### src/rtl/para_alu_seq.sv
// para_alu_seq: handshaked W-bit ALU with registered result/flags; shifts step 1 bit per cycle.
// Define PARA_ALU_MUL_EN to build the W-cycle shift-add multiplier for opcode 111.
module para_alu_seq #(
  parameter int W = 32
) (
  input  logic         clk,
  input  logic         rst_n,
  input  logic         in_valid,
  output logic         in_ready,
  input  logic [W-1:0] a,
  input  logic [W-1:0] b,
  input  logic         c_in,
  input  logic [2:0]   operation,
  output logic         out_valid,
  input  logic         out_ready,
  output logic [W-1:0] result,
  output logic         c_out,
  output logic         zero,
  output logic         ovf
);
  localparam int SHW = $clog2(W);
  localparam int CW = $clog2(W + 1);
  typedef enum logic [1:0] {IDLE, BUSY, DONE} state_t;
  state_t state_q, state_d;
  logic ready_q;
  logic [2:0] op_q, op_d;
  logic [CW-1:0] cnt_q, cnt_d;
  logic [W-1:0] lo_q, lo_d, result_q, result_d;
  logic c_out_q, c_out_d, zero_q, zero_d, ovf_q, ovf_d;
  logic sub, arith, is_sh, is_mul, accept, busy_c, ovf_i;
  logic [W-1:0] bx, res_i;
  logic [W:0] sum;
`ifdef PARA_ALU_MUL_EN
  logic [W-1:0] a_q, a_d, hi_q, hi_d;
  logic [W:0] msum;
  assign is_mul = operation == 3'b111 && |a && |b;
`else
  assign is_mul = 1'b0;
`endif
  assign sub = operation == 3'b011;
  assign arith = operation == 3'b010 || sub;
  assign bx = sub ? ~b : b;
  assign sum = {1'b0, a} + {1'b0, bx} + {{W{1'b0}}, sub | c_in};
  assign ovf_i = arith && (a[W-1] == bx[W-1]) && (sum[W-1] != a[W-1]);
  assign is_sh = (operation == 3'b101 || operation == 3'b110) && |b[SHW-1:0];
  assign accept = in_valid && ready_q;
  // Shifts reach here only with a zero amount, so they pass a through; disabled MUL yields 0.
  assign res_i = operation == 3'b000 ? a & b :
                 operation == 3'b001 ? a | b :
                 arith ? sum[W-1:0] :
                 operation == 3'b100 ? {{(W-1){1'b0}}, $signed(a) < $signed(b)} :
                 (operation == 3'b101 || operation == 3'b110) ? a : '0;
  always_comb begin
    state_d = state_q;
    op_d = op_q;
    cnt_d = cnt_q;
    lo_d = lo_q;
    result_d = result_q;
    c_out_d = c_out_q;
    zero_d = zero_q;
    ovf_d = ovf_q;
    busy_c = 1'b0;
`ifdef PARA_ALU_MUL_EN
    a_d = a_q;
    hi_d = hi_q;
    msum = {1'b0, hi_q} + {1'b0, lo_q[0] ? a_q : {W{1'b0}}};
`endif
    case (state_q)
      IDLE: if (accept) begin
        op_d = operation;
        if (is_sh || is_mul) begin
          state_d = BUSY;
          cnt_d = is_mul ? CW'(W) : CW'(b[SHW-1:0]);
          lo_d = is_mul ? b : a;
`ifdef PARA_ALU_MUL_EN
          a_d = a;
          hi_d = '0;
`endif
        end else begin
          state_d = DONE;
          result_d = res_i;
          c_out_d = arith && sum[W];
          zero_d = res_i == '0;
          ovf_d = ovf_i;
        end
      end
      BUSY: begin
        cnt_d = cnt_q - CW'(1);
        lo_d = op_q == 3'b101 ? {lo_q[W-2:0], 1'b0} : {1'b0, lo_q[W-1:1]};
`ifdef PARA_ALU_MUL_EN
        if (op_q == 3'b111) begin
          hi_d = msum[W:1];
          lo_d = {msum[0], lo_q[W-1:1]};
          busy_c = |msum[W:1];
        end
`endif
        if (cnt_q == CW'(1)) begin
          state_d = DONE;
          result_d = lo_d;
          c_out_d = busy_c;
          zero_d = lo_d == '0;
          ovf_d = 1'b0;
        end
      end
      DONE: state_d = out_ready ? IDLE : DONE;
      default: state_d = IDLE;
    endcase
  end
  always_ff @(posedge clk) begin
    if (!rst_n) begin
      state_q <= IDLE;
      ready_q <= 1'b0;
      op_q <= '0;
      cnt_q <= '0;
      lo_q <= '0;
      result_q <= '0;
      c_out_q <= 1'b0;
      zero_q <= 1'b0;
      ovf_q <= 1'b0;
`ifdef PARA_ALU_MUL_EN
      a_q <= '0;
      hi_q <= '0;
`endif
    end else begin
      state_q <= state_d;
      ready_q <= state_d == IDLE;
      op_q <= op_d;
      cnt_q <= cnt_d;
      lo_q <= lo_d;
      result_q <= result_d;
      c_out_q <= c_out_d;
      zero_q <= zero_d;
      ovf_q <= ovf_d;
`ifdef PARA_ALU_MUL_EN
      a_q <= a_d;
      hi_q <= hi_d;
`endif
    end
  end
  assign in_ready = ready_q;
  assign out_valid = state_q == DONE;
  assign result = result_q;
  assign c_out = c_out_q;
  assign zero = zero_q;
  assign ovf = ovf_q;
endmodule

### config.mk
export PLATFORM = ihp-sg13g2
export DESIGN_NAME = para_alu_seq
export DESIGN_NICKNAME = d
export VERILOG_FILES = /design/src/rtl/para_alu_seq.sv
export SDC_FILE = /design/constraint.sdc
export NUM_CORES = 1
export LEC_CHECK = 0
export ABC_CLOCK_PERIOD_IN_PS = 4300
export BUFFER_PORTS_ARGS = -buffer_cell sg13g2_buf_2
export CAP_MARGIN = 25
export CORE_MARGIN = 18
export CORE_UTILIZATION = 61
export CTS_CLUSTER_DIAMETER = 150
export DETAILED_ROUTE_END_ITERATION = 16
export PLACE_DENSITY = 0.81
export SYNTH_ARGS = -nofsm -noshare
export SYNTH_HDL_FRONTEND = slang
export SYNTH_SLANG_ARGS = --single-unit
### constraint.sdc
create_clock -name clk -period 4.3 [get_ports clk]
set_input_delay 0.43 -clock clk [delete_from_list [all_inputs] [get_ports clk]]
set_output_delay 0.43 -clock clk [all_outputs]
set_load 0.05 [all_outputs]
* Word-level counts from Yosys, hierarchy flattened
Cells that the tools add are included.
Word-level totals: register bits after elaboration 79, bits of input ports 72, output and inout bits 37, word-level logic and storage cells 83
Operators by class: equality and inequality tests 16, add/sub/neg operators 3, mux-type cells 33, magnitude comparators 1, reductions and logical operators 17, bitwise logic cells 4
Operators by type and width (number):
- $mux W32 | 12
- $pmux W32 S2 | 2
- $logic_not A32 Y1 | 2
- $add A32 B32 Y33 | 1
- $add A33 B1 Y33 | 1
- $and A32 B32 Y32 | 1
- $lt A32 B32 Y1 | 1
- $not A32 Y32 | 1
- $or A32 B32 Y32 | 1
- $eq A3 B3 Y1 const B | 4
- $mux W6 | 2
- $pmux W6 S2 | 1
- $mux W1 | 8
- $mux W2 | 4
- $ne A2 B2 Y1 const B | 4
- $eq A3 B2 Y1 const B | 2
- $eq A6 B1 Y1 const B | 1
- $pmux W1 S2 | 3
- $pmux W2 S3 | 1
- $sub A6 B1 Y6 const B | 1
- $logic_and A1 B1 Y1 | 5
- $reduce_or A5 Y1 | 1
- $logic_not A2 Y1 | 2
- $reduce_and A4 Y1 | 1
- other kinds (11) | 12

* Logic depth before layout (Yosys ltp)
Gate-level depths: netlist of the first run.
depth in word-level cells 11, depth in mapped cells 29, depth with buffers taken out 19

* Least setup slack after synthesis of the first run
OpenSTA, ideal clock, no wires.
path kind input -> register, from input port operation[2], to register zero_q (netlist: zero), setup slack 0.825 ns, path buffers 8, data required time 4.172 ns, library setup time 0.128 ns, arrival 3.347 ns, cell stages on the path 27, path through buf_4 -> nand3b_1 -> buf_8 -> buf_8 -> buf_8 -> or4_1 -> a21o_1 -> nor4_1 -> and3_1 -> a22oi_1 -> nand3_1 -> buf_4 -> a22oi_1 -> buf_4 -> a21oi_1 -> buf_4 -> nand4_1 -> and4_1 -> buf_2 -> nor2_2 -> o21ai_1 -> or4_1 -> a22oi_1 -> and4_1 -> and3_1 -> nand4_1 -> o21ai_1
On the way: cells in the longest elaborated chain, start to end 11, elaborated cells between the ends (all ways) 25, those cells by class add/sub: 2; eq/ne: 7; mux: 9; bitwise: 1; reduce/logical: 6
Ends and longest elaborated chain:
- from (decl) | RTL line 13 | input logic [2:0] operation,
- $eq A3 B2 Y1 / $eq A3 B3 Y1 (equally long branches) | RTL line 40, 45, 52
- $mux W32 / $logic_or A1 B1 Y1 (equally long branches) | RTL line 42, 45, 52
- $add A32 B32 Y33 / $mux W32 (equally long branches) | RTL line 43, 52
- $add A33 B1 Y33 / $mux W32 (equally long branches) | RTL line 43, 51
- $mux W32 | RTL line 50 | arith ? sum[W-1:0] :
- $mux W32 | RTL line 49 | operation == 3'b001 ? a | b :
- $mux W32 | RTL line 48 | assign res_i = operation == 3'b000 ? a & b :
- $logic_not A32 Y1 | RTL line 83 | zero_d = res_i == '0;
- $mux W1 | RTL line 71 | if (is_sh || is_mul) begin
- $mux W1 | RTL line 69 | IDLE: if (accept) begin
- $pmux W1 S2 | RTL line 68 | case (state_q)
- to (signal assigned) | RTL line 132 | zero_q <= zero_d;
- to (decl) | RTL line 29 | logic c_out_q, c_out_d, zero_q, zero_d, ovf_q, ovf_d;
Parallel ways exist; a longest one is shown, timed or not. The select of a mux whose other input is x is not followed. A chain may end at the register's enable or synchronous reset.

* Final worst setup path of the first run
from input port operation[2], to register result_q[31] (netlist: result[31])
On the way: cells in the longest elaborated chain, start to end 10, elaborated cells between the ends (all ways) 24, those cells by class add/sub: 2; eq/ne: 7; mux: 9; bitwise: 1; reduce/logical: 5
Ends and longest elaborated chain:
- $eq A3 B2 Y1 / $eq A3 B3 Y1 (equally long branches) | RTL line 40, 45, 52
- $mux W32 / $logic_or A1 B1 Y1 (equally long branches) | RTL line 42, 45, 52
- $add A32 B32 Y33 / $mux W32 (equally long branches) | RTL line 43, 52
- $add A33 B1 Y33 / $mux W32 (equally long branches) | RTL line 43, 51
- $mux W32 | RTL line 50
- $mux W32 | RTL line 49
- $mux W32 | RTL line 48
- $mux W32 | RTL line 71
- $mux W32 | RTL line 69
- $pmux W32 S2 | RTL line 68
- to (signal assigned) | RTL line 130 | result_q <= result_d;
- to (decl) | RTL line 28 | logic [W-1:0] lo_q, lo_d, result_q, result_d;
Parallel ways exist; a longest one is shown, timed or not. The select of a mux whose other input is x is not followed.

==> results.yml, run 1 <==
run_status:
  status: "finished, violations left"
  violations: "max-fanout violations"
min_path:
  hold_class: "reg -> reg"
timing:
  tns_ns: 0
  worst-slew-pin-transition_ns: 0.522
  finalSetupViolations: 0
  final_max_slew_viol_count: 0
  grt_setup_unrepaired: "no"
  post-route-period-util_pct: 92.4
  skew_ns: 0.00840
  finalHoldViolations: 0
  relSlewSlack_pct: 79.2
  drv_fanout: 1
  period_needed_ns: 3.97
  max_freq_ghz: 0.252
clocking:
  clock-sinks: 79
  clkSlewWorstSetupHoldPaths_ns: 0.03
  cts_inserted_buffers: 17
  cts_root_buffer: "buf_8"
  htreeDepth: 4
  hold_buffers: 0
  clk_latency_ns: 0.30
  cts_tree: "built"
  clockBufferDepth: 2
setup_path:
  slowest_stage: "or4_1"
  end_kind: "flip-flop"
  path_cells: "buf_2 > nand3b_1 > buf_2 > buf_1 > mux2_1 > nand2b_1 > o21ai_1 > a221oi_1 > o21ai_1 > o21ai_1 > a22oi_1 > a221oi_1 > buf_2 > a22oi_1 > nor4_1 > or4_1 > a221oi_1 > a21oi_1 > or4_1 > nor2_2 > a22oi_1 > or2_1 > a221oi_1"
  critPathLaunchType: "input port"
  ff2ff_setup_slack_ns: 1.44
  crit_path_max_fanout: 8
  cp_data_required_time_ns: 4.44
  critPathArrivalTime_ns: 4.12
  slowest_delay_ns: 0.35
  cp_common_cell: "a221oi_1"
  critPathKind: "in -> reg"
power_and_ir_drop:
  p_switching_mw: 0.758
  leakagePower_nw: 782
  clkPwrFrac_pct: 30.4
  swShare_pct: 28.8
  irDropWorstVdd_mv: 2.79
  p_seq_share_pct: 39.8
  finalPower_mw: 2.63
  pwr-share-comb_pct: 29.8
  power.density_nw_per_um2: 118
  power.internal_mw: 1.87
floorplanning:
  rows: 48
  io-pin-count: 109
  core_um2: 33300
  initial_core_util_pct: 62.0
  die_area_um2: 48400
  taps: 0
  die_w_um: 220
  die_y_um: 220
finish:
  nets: 2058
  layout_commonest_cell: "o21ai_1"
  drive_above_1_share_pct: 6.65
  fill_cells: 1793
  layout_common_cells: "198 x o21ai_1, 194 x nand2_1, 194 x buf_1"
  areaGrowthSynthToFinish_pct: 8.14
  antenna_cells: 0
  ff_latch_area_um2: 3870
  fin_util_pct: 67.1
  multi_input_area_um2: 14400
routing:
  wire_per_inst_um: 27.2
  ant_nets: 0
  drtIter0Drc: 1558
  vias: 13945
  routed_via_density: 7.03
  drc: 0
  drtPass1Iterations: 5
  totalWireLength_um: 54100
yosys:
  avgSynthCellArea_um2: 11.3
  ys_warn_count: 1
  ys_seq_area_share_pct: 18.8
  yosysUniqueCellTypes: 35
  synth_area_leader_cell: "dfrbpq_1"
  synth_area_um2: 20600
  ys_ff_latch: 79
  synthCells: 1828
  synth_top_area_share_pct: 18.8
  synth_area_leaders: "dfrbpq_1 19%, o21ai_1 8.7%, a21oi_1 7.5%"
global_routing:
  grt_max_degree: 17
  grt-ovfl-total: 0
  groute.usage.overall_pct: 14.5
  antenna_found_initial: 0
  grt_pass1_wl_um: 84000
  grt_pass1_vias: 12720
placement:
  hpwl_um: 43900
  port-buffer-count: 108
  gp_congestion: 0.539
job:
  maxCapViolCount: 0
## per-layer routing
layer   routed length, um  vias to the layer above  track usage (%)
Metal4               5800                       32            0.801
Metal2              26200                     6351             38.5
Metal5                192                        -                0
Metal3              21800                      916             20.7
Metal1                  -                     6646                -
## power by group through the flow
stage	Sequential [mW]	Combinational, mW	Clock, mW
4_1_cts	1.05	0.765	0.803
5_1_grt	1.05	0.856	0.831
2_1_floorplan	1.08	0.578	0
3_5_place_dp	1.05	0.759	0
3_3_place_gp	1.05	0.739	0
6_report	1.05	0.785	0.798
## path summary, 6_finish.rpt
kind / startpoint / endpoint / cells after the start
worst max-delay path: operation[2] / result[31] / 23
worst min-delay path: result[24] / result[24] / 2
worst max register to register: cnt_q[1] / zero / 15
worst min register to register: result[24] / result[24] / 2
## through the flow
stage               instances  instance area (um2)  hold WS (ns)  worst slack, ns
global route             1985                22300         0.316           0.0869
CTS                      1984                22300         0.293            0.440
detailed placement       1966                21600         0.285            0.143
floorplan                1906                21200         0.274            0.825
global placement         1966                21600         0.283            0.283
finish                   1985                22300         0.292            0.327
## cell type report
type / count / share of cell area [%]
Multi-Input combinational cell: 1444 / 64.4
Sequential cell: 79 / 17.3
Timing Repair Buffer: 304 / 10.8
Clock buffer: 17 / 3.36
Tie cell: 79 / 2.57
Inverter: 61 / 1.50
Clock inverter: 1 / 0.0244
## cell usage after synthesis (all sizes together)
| cell type | instances |
|---|---|
| inv | 61 |
| a21oi | 172 |
| a221oi | 63 |
| buf | 243 |
| tiehi | 1 |
| and2 | 55 |
| or3 | 9 |
| dfrbpq | 79 |
| or2 | 24 |
| nor3 | 68 |
| nor4 | 27 |
| nand2 | 195 |
| and3 | 14 |
| nand4 | 34 |
| nand3b | 10 |
| o21ai | 198 |
| nor2b | 25 |
| nand2b | 37 |
| mux2 | 54 |
| xnor2 | 58 |
| nor2 | 181 |
| or4 | 10 |
| a22oi | 66 |
| nand3 | 57 |
| and4 | 10 |
| a21o | 42 |
| xor2 | 35 |
## state kept, by name (all words and copies together), names as in the netlist
signal    count
c_out         1
cnt_q         6
in_ready      1
lo_q         32
op_q          3
ovf           1
result       32
state_q       2
zero          1
## worst max-delay path, delay by kind of cell
kind / cells / cell delay, ns
AOI/OAI and AO/OA: 11 / 1.74
and+or+nand+nor: 7 / 1.16
buffers and inverters: 4 / 0.56
muxes: 1 / 0.22
## what timing repair did
action / 4_1_cts / 5_1_grt
setup buffers: 0 / 1
endpoints found under the setup margin: 0 / 1
gates resized for setup: 0 / 0
## cell families (layout without fill, tap and decap cells)
family | after synthesis | in the layout | share of synthesized area, %
AOI/OAI and AO/OA | 541 | 541 | 26.8
xor gates and xnor gates | 93 | 93 | 6.54
buffers and inverters | 304 | 383 | 11.5
DFF | 79 | 79 | 18.8
muxes | 54 | 54 | 4.75
other | 1 | 79 | 0.0352
and+or+nand+nor | 756 | 756 | 31.6
(Power assumes the default switching activity.)
==> run 2: changes to the inputs <==
--- a/config.mk
+++ b/config.mk
@@ -12,7 +12,9 @@
 export CORE_UTILIZATION = 61
 export CTS_CLUSTER_DIAMETER = 150
 export DETAILED_ROUTE_END_ITERATION = 16
+export MAX_ROUTING_LAYER = Metal4
 export PLACE_DENSITY = 0.81
+export SLEW_MARGIN = 20
 export SYNTH_ARGS = -nofsm -noshare
 export SYNTH_HDL_FRONTEND = slang
 export SYNTH_SLANG_ARGS = --single-unit
==> results.yml, run 2 (synthesized netlist as in run 1, its figures left out) <==
run_status:
  status: "finished, violations left"
  violations: "max-fanout violations"
clocking:
  clockBufferDepth: 2
  cts_root_buffer: "buf_8"
  cts_resized: 0
  clk_latency_ns: 0.29
  cts_tree: "built"
  cts_inserted_buffers: 17
  clock-sinks: 79
  clkSlewWorstSetupHoldPaths_ns: 0.03
  htreeDepth: 4
routing:
  drtPass1Iterations: 5
  ant_nets: 0
  wire_per_inst_um: 27.3
  vias: 13935
  drtIter0Drc: 1579
  drc: 0
  routed_via_density: 7.02
  totalWireLength_um: 54100
setup_path:
  crit_family: "simple AND/OR/NAND/NOR gates"
  cp_common_cell: "o21ai_1"
  path_cells: "buf_2 > nand3b_1 > buf_2 > buf_1 > or4_1 > a21o_1 > nor4_1 > and3_1 > a22oi_1 > nand4_1 > a21oi_1 > o21ai_1 > nand3_1 > and4_1 > nor2_2 > o21ai_1 > or4_1 > a22oi_1 > and4_1 > and3_1 > nand4_1 > o21ai_1"
  crit_buf_inv: 3
  critPathArrivalTime_ns: 4.12
  critPathKind: "in -> reg"
  end_kind: "flip-flop"
  slowest_stage: "o21ai_1"
  crit_path_max_fanout: 8
  critPathLaunchType: "input port"
  slowest_delay_ns: 0.30
  cp_data_required_time_ns: 4.47
global_routing:
  grt-ovfl-total: 0
  grt_max_degree: 17
  groute.usage.overall_pct: 20.1
  antenna_found_initial: 0
  grt_pass1_wl_um: 84300
  grt_pass1_vias: 12781
finish:
  layout_common_cells: "198 x o21ai_1, 194 x nand2_1, 194 x buf_1"
  areaGrowthSynthToFinish_pct: 8.10
  drive_above_1_share_pct: 6.60
  nets: 2057
  antenna_cells: 0
  fill_cells: 1791
  fin_util_pct: 67.1
  layout_commonest_cell: "o21ai_1"
timing:
  finalSetupViolations: 0
  max_freq_ghz: 0.253
  grt_setup_unrepaired: "no"
  drv_fanout: 1
  tns_ns: 0
  relSlewSlack_pct: 78.4
  worst-slew-pin-transition_ns: 0.543
  period_needed_ns: 3.95
  skew_ns: 0.00652
  post-route-period-util_pct: 91.8
  finalHoldViolations: 0
  final_max_slew_viol_count: 0
floorplanning:
  rows: 48
  taps: 0
  die_y_um: 220
  die_area_um2: 48400
  initial_core_util_pct: 62.0
  io-pin-count: 109
  die_w_um: 220
  core_um2: 33300
min_path:
  hold_class: "reg -> reg"
power_and_ir_drop:
  leakagePower_nw: 783
  power.density_nw_per_um2: 118
  irDropWorstVdd_mv: 2.79
placement:
  gp_congestion: 0.672
  hpwl_um: 43900
  port-buffer-count: 108
job:
  maxCapViolCount: 0
-- run 2: cell types whose count changed in the layout (fill, tap and decap cells not counted) --
cell   previous run  this run
buf_2           110       109
-- run 2: path summary, 6_finish.rpt --
kind	start	endpoint	slack [ns]	depth (start not counted)
worst min-delay path	result[24]	result[24]	0.29	2
worst max register to register	cnt_q[1]	zero	1.48	15
worst max-delay path	operation[2]	zero	0.35	22
worst min register to register	result[24]	result[24]	0.29	2
-- run 2: cell type report --
class / instances / area [um2] / share of cell area [%]
multi-input combinational: 1444 / 14400 / 64.5
sequential: 79 / 3870 / 17.3
timing repair buffer: 303 / 2400 / 10.7
clock buffer: 17 / 749 / 3.36
tie: 79 / 573 / 2.57
inverter: 61 / 334 / 1.50
clock inverter: 1 / 5.44 / 0.0244
-- run 2: stage by stage --
step / setup slack, ns / instance area, um2 / total power, mW / hold WS (ns) / cells
after floorplan: 0.825 / 21200 / 1.65 / 0.274 / 1906
after global placement: 0.283 / 21600 / 1.79 / 0.283 / 1966
after detailed placement: 0.143 / 21600 / 1.81 / 0.285 / 1966
after CTS: 0.440 / 22300 / 2.61 / 0.293 / 1984
after global routing: 0.0000377 / 22300 / 2.73 / 0.316 / 1984
final: 0.351 / 22300 / 2.63 / 0.293 / 1984
-- run 2: metal layers --
metal   global-route usage (%)  up-vias  routed length (um)
Metal1                       -     6649                   -
Metal5                       -        -                   0
Metal2                    38.6     6383               26600
Metal3                    20.6      903               22000
Metal4                   0.756        0                5490
-- run 2: what timing repair did --
item,CTS,global route
hold buffers,0,0
setup endpoints to repair,0,1
setup buffers,0,0
-- run 2: worst register-to-register path, stage by stage (launching register included) --
cell,delay [ns]
dfrbpq_1,0.19
or4_1,0.23
nor3_1,0.14
nand2_1,0.10
a21o_1,0.24
a21oi_1,0.17
and4_1,0.21
nand4_1,0.09
or4_1,0.21
nor4_1,0.20
nand3_1,0.13
nor4_1,0.22
and4_1,0.22
and3_1,0.13
nand4_1,0.13
o21ai_1,0.11
-- run 2: report_power, final --
| part | internal, mW | switching [mW] |
|---|---|---|
| registers | 1.03 | 0.0130 |
| logic | 0.280 | 0.505 |
| clock network | 0.556 | 0.241 |
==> run 3: changes to the inputs <==
--- a/config.mk
+++ b/config.mk
@@ -9,12 +9,12 @@
 export BUFFER_PORTS_ARGS = -buffer_cell sg13g2_buf_2
 export CAP_MARGIN = 25
 export CORE_MARGIN = 18
-export CORE_UTILIZATION = 61
+export CORE_UTILIZATION = 55
+export CTS_BUF_LIST = sg13g2_buf_8
 export CTS_CLUSTER_DIAMETER = 150
 export DETAILED_ROUTE_END_ITERATION = 16
 export MAX_ROUTING_LAYER = Metal4
-export PLACE_DENSITY = 0.81
-export SLEW_MARGIN = 20
+export PLACE_DENSITY = 0.74
 export SYNTH_ARGS = -nofsm -noshare
 export SYNTH_HDL_FRONTEND = slang
 export SYNTH_SLANG_ARGS = --single-unit
==> results.yml, run 3 (synthesized netlist as in run 1, its figures left out) <==
global_routing:
  grt-ovfl-total: 0
  grt_pass1_wl_um: 84800
  grt_pass1_vias: 12819
  antenna_found_initial: 0
  grt_max_degree: 17
  groute.usage.overall_pct: 18.6
clocking:
  cts_resized: 0
  clockBufferDepth: 2
  cts_tree: "built"
  clk_latency_ns: 0.23
  clock-sinks: 79
  cts_inserted_buffers: 17
  htreeDepth: 4
  clkSlewWorstSetupHoldPaths_ns: 0.03
  hold_buffers: 0
  cts_root_buffer: "buf_8"
  cts_setup_buffers: 0
setup_path:
  critPathKind: "in -> reg"
  slowest_delay_ns: 0.29
  critPathLaunchType: "input port"
  cp_common_cell: "o21ai_1"
  crit_buf_inv: 5
  slowest_stage: "a221oi_1"
  end_kind: "flip-flop"
  ff2ff_setup_slack_ns: 1.56
  crit_family: "compound AO/OA/AOI/OAI gates"
  path_cells: "buf_2 > nand3b_1 > buf_8 > buf_2 > buf_4 > xnor2_1 > a221oi_1 > a21oi_1 > or2_1 > a22oi_1 > nand4_1 > a22oi_1 > buf_1 > o21ai_1 > nand3_1 > and4_1 > o21ai_1 > o21ai_1 > a22oi_1 > o21ai_1 > nand3_1 > nor3_1 > nand4_1 > o21ai_1"
  critPathArrivalTime_ns: 4.13
  cp_data_required_time_ns: 4.40
  crit_path_max_fanout: 8
floorplanning:
  die_area_um2: 52800
  taps: 0
  die_w_um: 230
  die_y_um: 230
  core_um2: 37300
  initial_core_util_pct: 55.4
  rows: 51
  io-pin-count: 109
timing:
  max_freq_ghz: 0.248
  period_needed_ns: 4.03
  finalSetupViolations: 0
  grt_setup_unrepaired: "yes"
  final_max_slew_viol_count: 0
  skew_ns: 0.00527
  hold_slack_ns: 0.297
  post-route-period-util_pct: 93.6
  drv_fanout: 1
  relSlewSlack_pct: 83.2
  finalHoldViolations: 0
  worst-slew-pin-transition_ns: 0.421
routing:
  routed_via_density: 6.87
  drtIter0Drc: 1147
  wire_per_inst_um: 27.3
  drc: 0
  ant_nets: 0
  vias: 13705
  totalWireLength_um: 54400
  drtPass1Iterations: 4
power_and_ir_drop:
  p_seq_share_pct: 45.3
  clkPwrFrac_pct: 20.7
  power.density_nw_per_um2: 105
  leakagePower_nw: 1000
  swShare_pct: 30.4
  power.internal_mw: 1.60
  pwr-share-comb_pct: 34.0
  irDropWorstVdd_mv: 2.33
  p_switching_mw: 0.703
placement:
  placed_cell_area_um2: 21700
  hpwl_um: 45000
  gp_congestion: 0.646
  port-buffer-count: 108
finish:
  nets: 2067
  antenna_cells: 0
  drive_above_1_share_pct: 6.87
  areaGrowthSynthToFinish_pct: 6.94
  fin_area_um2: 22100
  layout_common_cells: "198 x o21ai_1, 198 x buf_1, 194 x nand2_1"
min_path:
  hold_class: "reg -> reg"
run_status:
  status: "finished, violations left"
  violations: "max-fanout violations"
job:
  maxCapViolCount: 0
==> run 3: layout make-up <==
type,instances,area [um2]
inverters,61,334
clock buffers,17,401
fillers,2320,15200
clock inverters,1,5.44
tie cells,79,573
flip-flops and latches,79,3870
repair buffers,313,2510
multi-input cells,1444,14400
==> run 3: final timing paths <==
check | startpoint | endpoint | cells after the start
max reg2reg | cnt_q[1] | zero | 15
max | operation[1] | zero | 24
min | result[17] | result[17] | 2
min reg2reg | result[17] | result[17] | 2
==> run 3: metal layers <==
layer / up-vias / global-route usage (%) / wire length [um]
Metal1: 6671 / - / -
Metal2: 6278 / 35.2 / 27000
Metal3: 756 / 19.9 / 22900
Metal4: 0 / 0.348 / 4480
Metal5: - / - / 0
==> run 3: stage by stage <==
stage | power, mW | setup WS [ns] | utilization, % | TNS, ns | std cells
CTS | 2.30 | 0.383 | 59.2 | 0 | 1993
floorplan | 1.65 | 0.825 | - | 0 | 1906
global placement | 1.80 | 0.272 | 58.1 | 0 | 1975
detailed placement | 1.82 | 0.150 | 58.1 | 0 | 1975
finish | 2.31 | 0.275 | 59.2 | 0 | 1994
global route | 2.42 | -0.0197 | 59.2 | -0.0197 | 1994
==> run 3: worst reg2reg max path: stages (launching register included) <==
cell and delay, ns:
dfrbpq_1 0.19, or4_1 0.22, nor3_1 0.14, nand2_1 0.10, a21o_1 0.17, a21oi_1 0.17, and4_1 0.20, nand4_1 0.09
or4_1 0.22, nor4_1 0.20, nand3_1 0.13, nor4_1 0.25, and4_1 0.22, and3_1 0.12, nand4_1 0.11, o21ai_1 0.10
==> run 3: power groups by stage <==
stage	combinational [mW]	clock, mW	sequential [mW]
2_1_floorplan	0.578	0	1.08
3_3_place_gp	0.748	0	1.05
3_5_place_dp	0.765	0	1.05
4_1_cts	0.769	0.483	1.05
5_1_grt	0.861	0.511	1.05
6_report	0.786	0.477	1.05
